--- src/rtl/conv5x5_mac.sv ---
// conv5x5_mac: sequential 5x5 convolution multiply-accumulate.
// Accepts one unsigned pixel per cycle and multiplies it by the matching
// signed kernel tap. The 25 products of a window are summed exactly into a
// 21-bit signed result. The kernel is captured on tap 0 so that weight
// writes made mid-window only take effect in the next window.
module conv5x5_mac (
  input  logic                iCLK,
  input  logic                iRST,
  input  logic [199:0]        iWeights,
  input  logic                iPixValid,
  input  logic [7:0]          iPix,
  output logic                oPixReady,
  input  logic                iClear,
  output logic                oValid,
  output logic signed [20:0]  oSum,
  input  logic                iReady,
  output logic                oBusy
);

  logic [4:0]         tap_q, tap_d;
  logic [199:0]       shadow_q, shadow_d;
  logic signed [16:0] prod_q, prod_d;
  logic               pvalid_q, pvalid_d;
  logic               pfirst_q, pfirst_d;
  logic               plast_q, plast_d;
  logic signed [20:0] acc_q, acc_d;
  logic signed [20:0] sum_q, sum_d;
  logic               ovalid_q, ovalid_d;
  logic               rdy_en_q;

  logic               stall;
  logic               pix_ready;
  logic               accept;
  logic signed [7:0]  w_sel;
  logic signed [16:0] prod_now;
  logic signed [20:0] prod_ext;
  logic signed [20:0] acc_next;

  // Handshake, tap weight selection and the product/accumulate datapath.
  // Tap 0 reads the live bank because the snapshot is only being taken on
  // that same edge.
  always_comb begin
    stall     = pvalid_q && plast_q && ovalid_q && !iReady;
    pix_ready = rdy_en_q && !stall && !iClear;
    accept    = iPixValid && pix_ready;
    w_sel     = (tap_q == 5'd0) ? iWeights[7:0] : shadow_q[{tap_q, 3'b000} +: 8];
    prod_now  = $signed({{9{w_sel[7]}}, w_sel}) * $signed({9'b0, iPix});
    prod_ext  = {{4{prod_q[16]}}, prod_q};
    acc_next  = pfirst_q ? prod_ext : acc_q + prod_ext;
  end

  // Next-state for the tap counter, kernel snapshot and product stage.
  // A stall has priority over iClear so a held final product is never lost.
  always_comb begin
    tap_d    = tap_q;
    shadow_d = shadow_q;
    prod_d   = prod_q;
    pvalid_d = pvalid_q;
    pfirst_d = pfirst_q;
    plast_d  = plast_q;
    if (iClear) begin
      tap_d = 5'd0;
    end else if (accept) begin
      tap_d = (tap_q == 5'd24) ? 5'd0 : tap_q + 5'd1;
    end
    if (accept && tap_q == 5'd0) begin
      shadow_d = iWeights;
    end
    if (!stall) begin
      if (accept) begin
        prod_d   = prod_now;
        pvalid_d = 1'b1;
        pfirst_d = (tap_q == 5'd0);
        plast_d  = (tap_q == 5'd24);
      end else begin
        pvalid_d = 1'b0;
      end
    end
  end

  // Next-state for the accumulator and the output register. A new result may
  // replace the old one on the same edge it is drained.
  always_comb begin
    acc_d    = acc_q;
    sum_d    = sum_q;
    ovalid_d = ovalid_q && !iReady;
    if (pvalid_q && !stall) begin
      acc_d = acc_next;
      if (plast_q) begin
        sum_d    = acc_next;
        ovalid_d = 1'b1;
      end
    end
  end

  // State registers with synchronous reset.
  always_ff @(posedge iCLK) begin
    if (iRST) begin
      tap_q    <= '0;
      shadow_q <= '0;
      prod_q   <= '0;
      pvalid_q <= 1'b0;
      pfirst_q <= 1'b0;
      plast_q  <= 1'b0;
      acc_q    <= '0;
      sum_q    <= '0;
      ovalid_q <= 1'b0;
      rdy_en_q <= 1'b0;
    end else begin
      tap_q    <= tap_d;
      shadow_q <= shadow_d;
      prod_q   <= prod_d;
      pvalid_q <= pvalid_d;
      pfirst_q <= pfirst_d;
      plast_q  <= plast_d;
      acc_q    <= acc_d;
      sum_q    <= sum_d;
      ovalid_q <= ovalid_d;
      rdy_en_q <= 1'b1;
    end
  end

  assign oPixReady = pix_ready;
  assign oValid    = ovalid_q;
  assign oSum      = sum_q;
  assign oBusy     = (tap_q != 5'd0) || pvalid_q;

endmodule

--- config.mk ---
export PLATFORM = asap7
export DESIGN_NAME = conv5x5_mac
export DESIGN_NICKNAME = d
export VERILOG_FILES = /design/src/rtl/conv5x5_mac.sv
export SDC_FILE = /design/constraint.sdc
export NUM_CORES = 1
export LEC_CHECK = 0
export ABC_CLOCK_PERIOD_IN_PS = 1800
export BUFFER_PORTS_ARGS = -buffer_cell BUFx2_ASAP7_75t_R
export CORE_MARGIN = 3
export CORE_UTILIZATION = 35
export CORNER = WC
export CTS_BUF_LIST = BUFx8_ASAP7_75t_R
export DETAILED_ROUTE_END_ITERATION = 16
export PLACE_DENSITY = 0.63
export SYNTH_ARGS = -nofsm -noshare
export SYNTH_HDL_FRONTEND = slang
export SYNTH_SLANG_ARGS = --single-unit
export TNS_END_PERCENT = 100
--- constraint.sdc ---
# times in ps, capacitances in fF
create_clock -name iCLK -period 1800 [get_ports iCLK]
set_clock_uncertainty 15 [all_clocks]
set_input_delay 360 -clock iCLK [delete_from_list [all_inputs] [get_ports iCLK]]
set_output_delay 360 -clock iCLK [all_outputs]
set_load 2 [all_outputs]
==> impl_metrics.py, run 1 <==
metrics = {
    "timing": {
        "worst_pin_slew_ps": 288,
        "rsz0062_at_grt": "false",
        "fmax_mhz": 626,
        "slew_viol_final": 0,
        "finalSetupTns_ps": 0,
        "fin_crit_ps": 1598,
        "hold_violations": 0,
        "finalCritPeriodShare_pct": 88.8,
        "slew_headroom_pct": 10.0,
        "setup-violations-final": 0,
    },
    "floorplanning": {
        "die_w_microns": 32.4,
        "ios": 237,
        "die_h_microns": 32.4,
        "core-area_sq_um": 683,
        "start_util_pct": 35.8,
        "dieArea_sq_mm": 0.00105,
        "row_count": 96,
    },
    "worst_setup_path": {
        "cp_max_fo": 58,
        "crit_family": "adder cells",
        "rrSetupSlack_ps": 202,
        "worstPathRequired_ps": 1897,
        "crit_buf_inv": 3,
        "path_class": "register to register",
        "critPathLaunchType": "register",
        "slowest_delay_ps": 154,
        "cp_common_cell": "MAJx2",
        "cpMaxStageDelayCell": "DFFHQNx3",
        "critPathCaptureType": "register",
        "arrival_ps": 1695,
    },
    "logic_synthesis": {
        "seq_area_frac_synth_pct": 31.6,
        "yosysTopAreaCell": "DFFHQNx1",
        "syn-cell-area_sq_um": 244,
        "ys.flop_type": "DFFHQNx1",
        "syn_avg_cell_area_sq_um": 0.121,
        "async_flop_share_pct": 0,
        "synth_cell_type_count": 45,
        "synthTopCellsByArea": "DFFHQNx1 (32%), OA211x2 (14%), BUFx2 (11%)",
        "synth-seq-cells": 265,
        "ys_warn_count": 1,
        "synthCells": 2015,
        "synth_nets": 2264,
        "synth_top_area_share_pct": 31.6,
    },
    "final_layout": {
        "antenna-diode-count": 0,
        "final_common_cell": "OA211x2",
        "fin_nets": 2165,
        "area_growth_pct": 2.48,
        "drive_gt1_share_pct": 46.2,
        "fin_util_pct": 36.7,
        "final_cell_mix": "OA211x2 (300), DFFHQNx1 (262), BUFx2 (246)",
    },
    "clock_network": {
        "clk_pin_slew_ps": 22,
        "cts_buffer_depth": 3,
        "clk_latency_ps": 124,
        "clock_sinks": 265,
        "cts-resized-gates": 0,
        "cts-root-buf": "BUFx8",
        "cts_tree": "done",
        "ctsHoldBuffers": 0,
        "postCtsSetupBuffers": 0,
        "cts_made_buffers": 37,
        "htreeDepth": 2,
    },
    "job": {
        "maxCapViolations": 0,
    },
    "worst_hold_path": {
        "hold_path.class": "register to register",
    },
    "global_route": {
        "grt_pass1_vias": 14900,
        "grt_max_degree": 103,
        "gr-total-overflow": 0,
        "grt_pass1_wl_microns": 9150,
        "grt_use_total_pct": 6.99,
    },
    "routing": {
        "drtPass1Iterations": 4,
        "wl_m4_microns": 889,
        "postRouteAntennaNets": 0,
        "vias": 16700,
        "m2_length_microns": 2240,
        "drt_iter0_drc": 526,
        "post-route-drc-count": 0,
        "wl_m3_microns": 2800,
        "wl_per_cell_microns": 2.90,
        "totalWireLength_microns": 6330,
        "viasPerCell": 7.64,
    },
    "power": {
        "peakVddDrop_uv": 724,
        "p_seq_share_pct": 40.1,
        "combPwrFrac_pct": 27.1,
        "switching_share_pct": 27.4,
        "pwr-share-clk_pct": 32.8,
        "internal_power_mw": 0.274,
        "p_sw_mw": 0.105,
        "p_per_area_mw_per_mm2": 1530,
        "p_leak_nw": 3190,
    },
    "placed_design": {
        "dp_hpwl_microns": 4850,
        "gp_congestion": 0.567,
        "portBuffers": 236,
    },
    "run_status": {
        "status": "completed",
    },
}
-- layout make-up --
class                      instances  area (sq um)
fill                            3226           433
clock inverter                    18          1.30
tap                              241          7.03
sequential                       265          77.3
inverter                         170          7.52
timing repair buffer             256          19.0
clock buffer                      47          8.22
multi-input combinational       1186           130
-- Yosys cell counts, types with 9 or more instances --
master    number
NOR2x1        47
NAND2x1      229
AO21x1       124
OR3x1         41
OAI22x1       10
OR4x1          9
DFFHQNx1     265
XOR2x2        27
BUFx3         11
AND4x1        15
AND3x1        23
AO32x1        10
FAx1          36
XNOR2x2       48
BUFx2        375
OA211x2      300
OR2x2         18
AND2x2       102
OAI21x1        9
MAJx2         27
INVx1        170
AO221x1       12
OA21x2        36
-- layer usage --
layer | up-vias | track usage (%)
M7 | - | 0
M6 | 2 | 0
M5 | 4 | 2.67
M4 | 220 | 4.37
M3 | 989 | 12.9
M2 | 9123 | 14.5
M1 | 6350 | -
-- flip-flops by register name, summed over array words and instances, names as in the netlist --
| name | flops |
|---|---|
| pfirst_q | 1 |
| tap_q | 5 |
| prod_q | 16 |
| shadow_q | 197 |
| oValid | 1 |
| pvalid_q | 1 |
| acc_q | 21 |
| plast_q | 1 |
| oSum | 21 |
| rdy_en_q | 1 |
-- stage by stage --
stage                     instance area [sq um]  hold slack [ps]  cells  setup WS [ps]  total power [mW]
after floorplan                             244             79.9   2015            319             0.254
after global placement                      241             84.2   2118            232             0.260
after detailed placement                    241             84.1   2118            215             0.261
after CTS                                   250             84.6   2183            208             0.384
after global routing                        250             86.7   2183            160             0.394
final                                       250             83.6   2183            202             0.382
-- kinds of logic (layout without fill, tap and decap cells) --
family | Yosys count | after routing | synth area share [%]
XOR/XNOR | 78 | 78 | 5.14
adder cells (fa/ha/maj) | 63 | 63 | 4.46
flip-flops | 265 | 265 | 31.6
AO/OA/AOI/OAI | 545 | 545 | 25.3
buffers and inverters | 564 | 491 | 15.2
AND/OR/NAND/NOR | 500 | 500 | 18.3
-- tightest hold or removal path, delay by kind of cell, from the launching register on --
family / cells / cell delay (ps)
flops: 1 / 76
compound gates: 2 / 43
-- path summary, 6_finish.rpt --
check                           cells after the start  startpoint    endpoint
worst min-delay path                                2    oSum[18]    oSum[18]
worst min register to register                      2    oSum[18]    oSum[18]
worst max register to register                     28    tap_q[1]  prod_q[15]
worst max-delay path                               28    tap_q[1]  prod_q[15]
-- power groups by stage --
stage | Sequential, mW | Combinational [mW] | Clock (mW)
floorplan | 0.156 | 0.0983 | 0
global placement | 0.158 | 0.103 | 0
detailed placement | 0.157 | 0.104 | 0
CTS | 0.153 | 0.104 | 0.126
global route | 0.153 | 0.109 | 0.132
finish | 0.153 | 0.104 | 0.125
(Power assumes the default switching activity.)
==> run 2: changes to the inputs <==
==> config.mk (replaced) <==
export PLATFORM = asap7
export DESIGN_NAME = conv5x5_mac
export DESIGN_NICKNAME = d
export VERILOG_FILES = /design/src/rtl/conv5x5_mac.sv
export SDC_FILE = /design/constraint.sdc
export NUM_CORES = 1
export LEC_CHECK = 0
export ABC_CLOCK_PERIOD_IN_PS = 1590
export BUFFER_PORTS_ARGS = -buffer_cell BUFx2_ASAP7_75t_R
export CELL_PAD_IN_SITES_DETAIL_PLACEMENT = 1
export CELL_PAD_IN_SITES_GLOBAL_PLACEMENT = 2
export CORE_MARGIN = 3
export CORE_UTILIZATION = 35
export CORNER = WC
export DETAILED_ROUTE_END_ITERATION = 16
export PLACE_DENSITY = 0.85
export SYNTH_ARGS = -nofsm -noshare
export SYNTH_HDL_FRONTEND = slang
export SYNTH_SLANG_ARGS = --single-unit
export TNS_END_PERCENT = 100
==> constraint.sdc (replaced) <==
# times in ps, capacitances in fF
create_clock -name iCLK -period 1590 [get_ports iCLK]
set_clock_uncertainty 15 [all_clocks]
set_input_delay 318 -clock iCLK [delete_from_list [all_inputs] [get_ports iCLK]]
set_output_delay 318 -clock iCLK [all_outputs]
set_load 2 [all_outputs]
==> run 2 against run 1 <==
Net effect:
- largest cell class unchanged
- global-route usage up 0.19 points
- flip-flop and latch count unchanged
- count of clock-buffer cells in the layout down 23
- die area unchanged
- critical path type unchanged
- final area down 0.52%
- power up 9.9%
- final cell count down 1.2%
==> impl_metrics.py, run 2 (synthesis gave the netlist of run 1 again) <==
metrics = {
    "run_status": {
        "status": "completed",
    },
    "power": {
        "p_per_area_mw_per_mm2": 1690,
        "p_leak_nw": 3190,
        "peakVddDrop_uv": 820,
    },
    "routing": {
        "totalWireLength_microns": 6520,
        "m2_length_microns": 2390,
        "wl_m4_microns": 776,
        "wl_m3_microns": 2960,
        "viasPerCell": 7.62,
        "postRouteAntennaNets": 0,
        "vias": 16400,
        "wl_per_cell_microns": 3.02,
        "drt_iter0_drc": 502,
        "drtPass1Iterations": 4,
        "post-route-drc-count": 0,
    },
    "floorplanning": {
        "core-area_sq_um": 683,
        "die_w_microns": 32.4,
        "dieArea_sq_mm": 0.00105,
        "die_h_microns": 32.4,
        "ios": 237,
        "row_count": 96,
        "start_util_pct": 35.8,
    },
    "clock_network": {
        "clk_latency_ps": 130,
        "cts_tree": "done",
        "clock_sinks": 265,
        "htreeDepth": 1,
        "ctsHoldBuffers": 0,
        "clk_pin_slew_ps": 24,
        "postCtsSetupBuffers": 0,
        "cts_buffer_depth": 3,
        "cts-root-buf": "BUFx8",
        "cts_made_buffers": 17,
        "cts-resized-gates": 0,
    },
    "global_route": {
        "grt_max_degree": 101,
        "grt_pass1_wl_microns": 9480,
        "grt_pass1_vias": 15500,
        "gr-total-overflow": 0,
        "grt_use_total_pct": 7.18,
    },
    "final_layout": {
        "drive_gt1_share_pct": 46.0,
        "fin_nets": 2153,
        "largest_register_ffs": 197,
        "area_growth_pct": 1.94,
        "antenna-diode-count": 0,
        "final_common_cell": "OA211x2",
        "fin_area_sq_um": 249,
        "regMostFlops": "shadow_q",
        "final_cell_mix": "OA211x2 (300), DFFHQNx1 (262), BUFx2 (253)",
    },
    "timing": {
        "whs_ps": 84.1,
        "finalSetupTns_ps": 0,
        "worst_pin_slew_ps": 300,
        "fin_crit_ps": 1543,
        "hold_violations": 0,
        "fmax_mhz": 648,
        "finalCritPeriodShare_pct": 97.0,
        "slew_headroom_pct": 6.38,
        "setup-violations-final": 0,
        "slew_viol_final": 0,
        "rsz0062_at_grt": "false",
    },
    "worst_hold_path": {
        "hold_path.class": "register to register",
    },
    "worst_setup_path": {
        "endpoint": "prod_q[15]",
        "rrSetupSlack_ps": 47,
        "critPathLaunchType": "register",
        "timing.rr.end": "prod_q[15]",
        "path_class": "register to register",
        "arrival_ps": 1638,
        "worstPathRequired_ps": 1686,
        "r2r_start": "tap_q[1]",
        "cp_common_cell": "MAJx2",
        "crit_start": "tap_q[1]",
        "cp_max_fo": 14,
        "cpMaxStageDelayCell": "DFFHQNx3",
        "slowest_delay_ps": 143,
        "r2r_cells": 29,
        "critPathCaptureType": "register",
    },
    "placed_design": {
        "portBuffers": 236,
        "dp_hpwl_microns": 5050,
        "gp_congestion": 0.558,
        "placed_cell_area_sq_um": 242,
    },
    "job": {
        "maxCapViolations": 0,
    },
}
run 2: cell count changes in the layout (fill, tap and decap cells not counted), moves of 4 or more:
cell	delta
BUFx6f	+4
BUFx8	-44
BUFx2	+7
BUFx16f	+14
BUFx4f	+4
INVx1	-10
run 2: final cells by class:
type / instances / area, sq um
repair buffers: 264 / 19.8
fillers: 3881 / 434
inverters: 170 / 7.52
multi-input cells: 1186 / 130
clock inverters: 6 / 0.846
clock buffers: 24 / 6.56
flip-flops and latches: 265 / 77.3
well taps: 241 / 7.03
run 2: routing by layer:
metal | vias up | global-route usage, % | part of all wire [%]
M1 | 6311 | - | -
M2 | 9160 | 15.0 | 37
M3 | 776 | 13.8 | 45
M4 | 175 | 3.83 | 12
M5 | 4 | 2.53 | 6.0
M6 | 0 | 0 | 0
M7 | - | 0 | 0
run 2: worst min-delay path by stage:
stage,start,endpoint,slack (ps),cells after the start
global placement,oSum[17],oSum[17],85,2
floorplan,oSum[17],oSum[17],80,2
finish,oSum[18],oSum[18],84,2
CTS,oSum[17],oSum[17],86,2
detailed placement,oSum[17],oSum[17],85,2
global route,oSum[18],oSum[18],89,2
run 2: where the power goes:
group          leakage (nW)  total (mW)  internal [mW]  switching, mW
registers               700       0.173          0.166        0.00662
logic                  2340       0.118         0.0640         0.0516
clock network           152       0.129         0.0698         0.0590
total                  3190       0.420          0.300          0.117
run 2: critical path, delay by kind of cell (launching register included):
family          cells  cell delay (ps)
buf+inv             5              188
fa+ha+maj           8              448
xor+xnor            4              216
flops               1              143
compound gates      9              395
simple gates        3              116
run 2: per-stage QoR:
step | total power [mW] | util [%] | worst slack [ps] | cells
floorplan | 0.287 | - | 121 | 2015
global placement | 0.295 | 35.4 | 82.2 | 2126
detailed placement | 0.297 | 35.4 | 66.4 | 2126
CTS | 0.422 | 36.5 | 50.7 | 2156
global route | 0.433 | 36.5 | 0.350 | 2156
finish | 0.420 | 36.5 | 47.1 | 2156
==> run 3: changes to the inputs <==
--- a/config.mk
+++ b/config.mk
@@ -9,7 +9,6 @@
 export BUFFER_PORTS_ARGS = -buffer_cell BUFx2_ASAP7_75t_R
 export CELL_PAD_IN_SITES_DETAIL_PLACEMENT = 1
 export CELL_PAD_IN_SITES_GLOBAL_PLACEMENT = 2
-export CORE_MARGIN = 3
 export CORE_UTILIZATION = 35
 export CORNER = WC
 export DETAILED_ROUTE_END_ITERATION = 16
==> run 3 against run 2 <==
Net effect:
- critical path depth shrank 3
- register-to-register slack improved by 2 ps
- setup slack improved by 2.4 ps
- final area up 0.42%
- hold slack lost 0.74 ps
- count of clock-buffer cells in the layout increased by 1
- largest cell class unchanged
- largest power group unchanged
==> impl_metrics.py, run 3 (synthesis gave the netlist of run 1 again) <==
metrics = {
    "worst_hold_path": {
        "worstHoldStart": "oSum[17]",
        "hold_path.class": "register to register",
    },
    "routing": {
        "postRouteAntennaNets": 0,
        "post-route-drc-count": 0,
        "vias": 16600,
        "drtPass1Iterations": 4,
        "wl_per_cell_microns": 2.77,
        "drt_iter0_drc": 422,
        "viasPerCell": 7.68,
        "totalWireLength_microns": 5990,
    },
    "worst_setup_path": {
        "r2r_start": "tap_q[1]",
        "critPathLaunchType": "register",
        "arrival_ps": 1639,
        "worstPathRequired_ps": 1689,
        "path_class": "register to register",
        "cp_max_fo": 57,
        "critPathCaptureType": "register",
        "crit_start": "tap_q[1]",
    },
    "floorplanning": {
        "die_w_microns": 28.4,
        "die_h_microns": 28.4,
        "dieArea_sq_um": 808,
        "core-area_sq_um": 690,
        "start_util_pct": 35.4,
        "ios": 237,
        "row_count": 97,
    },
    "placed_design": {
        "portBuffers": 236,
        "pre_cts_ws_ps": 40.0,
        "placed_cell_area_sq_um": 242,
        "dp_hpwl_microns": 4480,
        "gp_congestion": 0.564,
    },
    "power": {
        "internal_power_mw": 0.303,
        "p_sw_mw": 0.118,
        "p_seq_share_pct": 40.6,
        "switching_share_pct": 27.9,
        "combPwrFrac_pct": 28.1,
        "p_per_area_mw_per_mm2": 1700,
        "pwr-share-clk_pct": 31.3,
        "totalPowerFinal_mw": 0.425,
        "p_leak_nw": 3210,
        "peakVddDrop_uv": 842,
    },
    "timing": {
        "hold_violations": 0,
        "setup-violations-final": 0,
        "finalSetupTns_ps": 0,
        "fmax_mhz": 649,
        "slew_viol_final": 0,
        "slew_headroom_pct": 21.1,
        "fin_crit_ps": 1540,
        "worst_slack_ps": 49.5,
        "rsz0062_at_grt": "false",
        "worst_pin_slew_ps": 252,
        "finalCritPeriodShare_pct": 96.9,
    },
    "job": {
        "maxCapViolations": 0,
    },
    "global_route": {
        "grt_use_total_pct": 8.73,
        "grt_pass1_wl_microns": 8970,
        "gr-total-overflow": 0,
        "grt_pass1_vias": 15700,
        "grt_max_degree": 107,
    },
    "final_layout": {
        "seq_area_sq_um": 77.3,
        "fin_nets": 2155,
        "fin_area_sq_um": 250,
        "antenna-diode-count": 0,
        "area_growth_pct": 2.36,
        "final_common_cell": "OA211x2",
        "drive_gt1_share_pct": 46.0,
        "regMostFlops": "shadow_q",
        "nFillCells": 3942,
        "multi_input_area_sq_um": 130,
        "largest_register_ffs": 197,
        "final_cell_mix": "OA211x2 (300), DFFHQNx1 (262), BUFx2 (254)",
    },
    "clock_network": {
        "ctsHoldBuffers": 0,
        "cts_tree": "done",
        "cts_made_buffers": 18,
        "clock_sinks": 265,
        "htreeDepth": 1,
        "cts-root-buf": "BUFx8",
        "clk_pin_slew_ps": 23,
        "cts_buffer_depth": 3,
        "clk_latency_ps": 131,
    },
    "run_status": {
        "status": "completed",
    },
}
## run 3: repair_timing
| item | 4_1_cts | 5_1_grt |
|---|---|---|
| resized for setup | 0 | 1 |
| endpoints found under the hold margin | 0 | 0 |
| endpoints found under the setup margin | 0 | 2 |
| setup buffers | 0 | 3 |
## run 3: worst paths after layout
path,to,slack [ps],cells past startpoint
max reg2reg,prod_q[15],50,26
max,prod_q[15],50,26
min,oSum[17],83,2
min reg2reg,oSum[17],83,2
## run 3: worst max-delay path: stages (launching register included)
cell and delay, ps:
DFFHQNx3 119, BUFx6f 58, AND2x2 64, AO21x1 33, OA22x2 39, OA211x2 54, OA33x2 62, INVx1 18
AO221x1 66, AND2x2 53, FAx1 100, XOR2x2 70, FAx1 58, INVx1 30, FAx1 135, MAJx2 68
MAJx2 47, MAJx2 45, MAJx2 52, OA21x2 42, OA21x2 38, OAI22x1 31, MAJx2 51, MAJx2 41
AOI211x1 27, AO21x1 41, AND2x2 30
## run 3: through the flow
step	utilization (%)	hold slack, ps	std cells
after floorplan	-	79.9	2015
after global placement	35.0	83.5	2125
after detailed placement	35.0	83.3	2125
after CTS	36.1	84.5	2156
after global routing	36.2	91.7	2160
final	36.2	83.3	2160
## run 3: layer usage
layer,up-vias,GRT usage (%),wire [microns]
M7,-,0,0
M1,6315,-,-
M2,9297,20.0,2360
M5,0,2.05,244
M3,804,17.8,2890
M6,0,0,0
M4,174,2.66,496
## run 3: power groups by stage
stage | Sequential, mW | Clock [mW] | Combinational [mW]
4_1_cts | 0.173 | 0.135 | 0.119
3_5_place_dp | 0.178 | 0 | 0.119
5_1_grt | 0.173 | 0.139 | 0.126
6_report | 0.173 | 0.133 | 0.119
3_3_place_gp | 0.178 | 0 | 0.118
2_1_floorplan | 0.176 | 0 | 0.111
## run 3: area by class of cell
| class | instances | share of cell area [%] |
|---|---|---|
| inverters | 170 | 3.00 |
| flip-flops and latches | 265 | 30.9 |
| clock inverters | 6 | 0.437 |
| multi-input cells | 1186 | 52.0 |
| clock buffers | 25 | 2.72 |
| repair buffers | 265 | 8.10 |
| well taps | 243 | 2.83 |
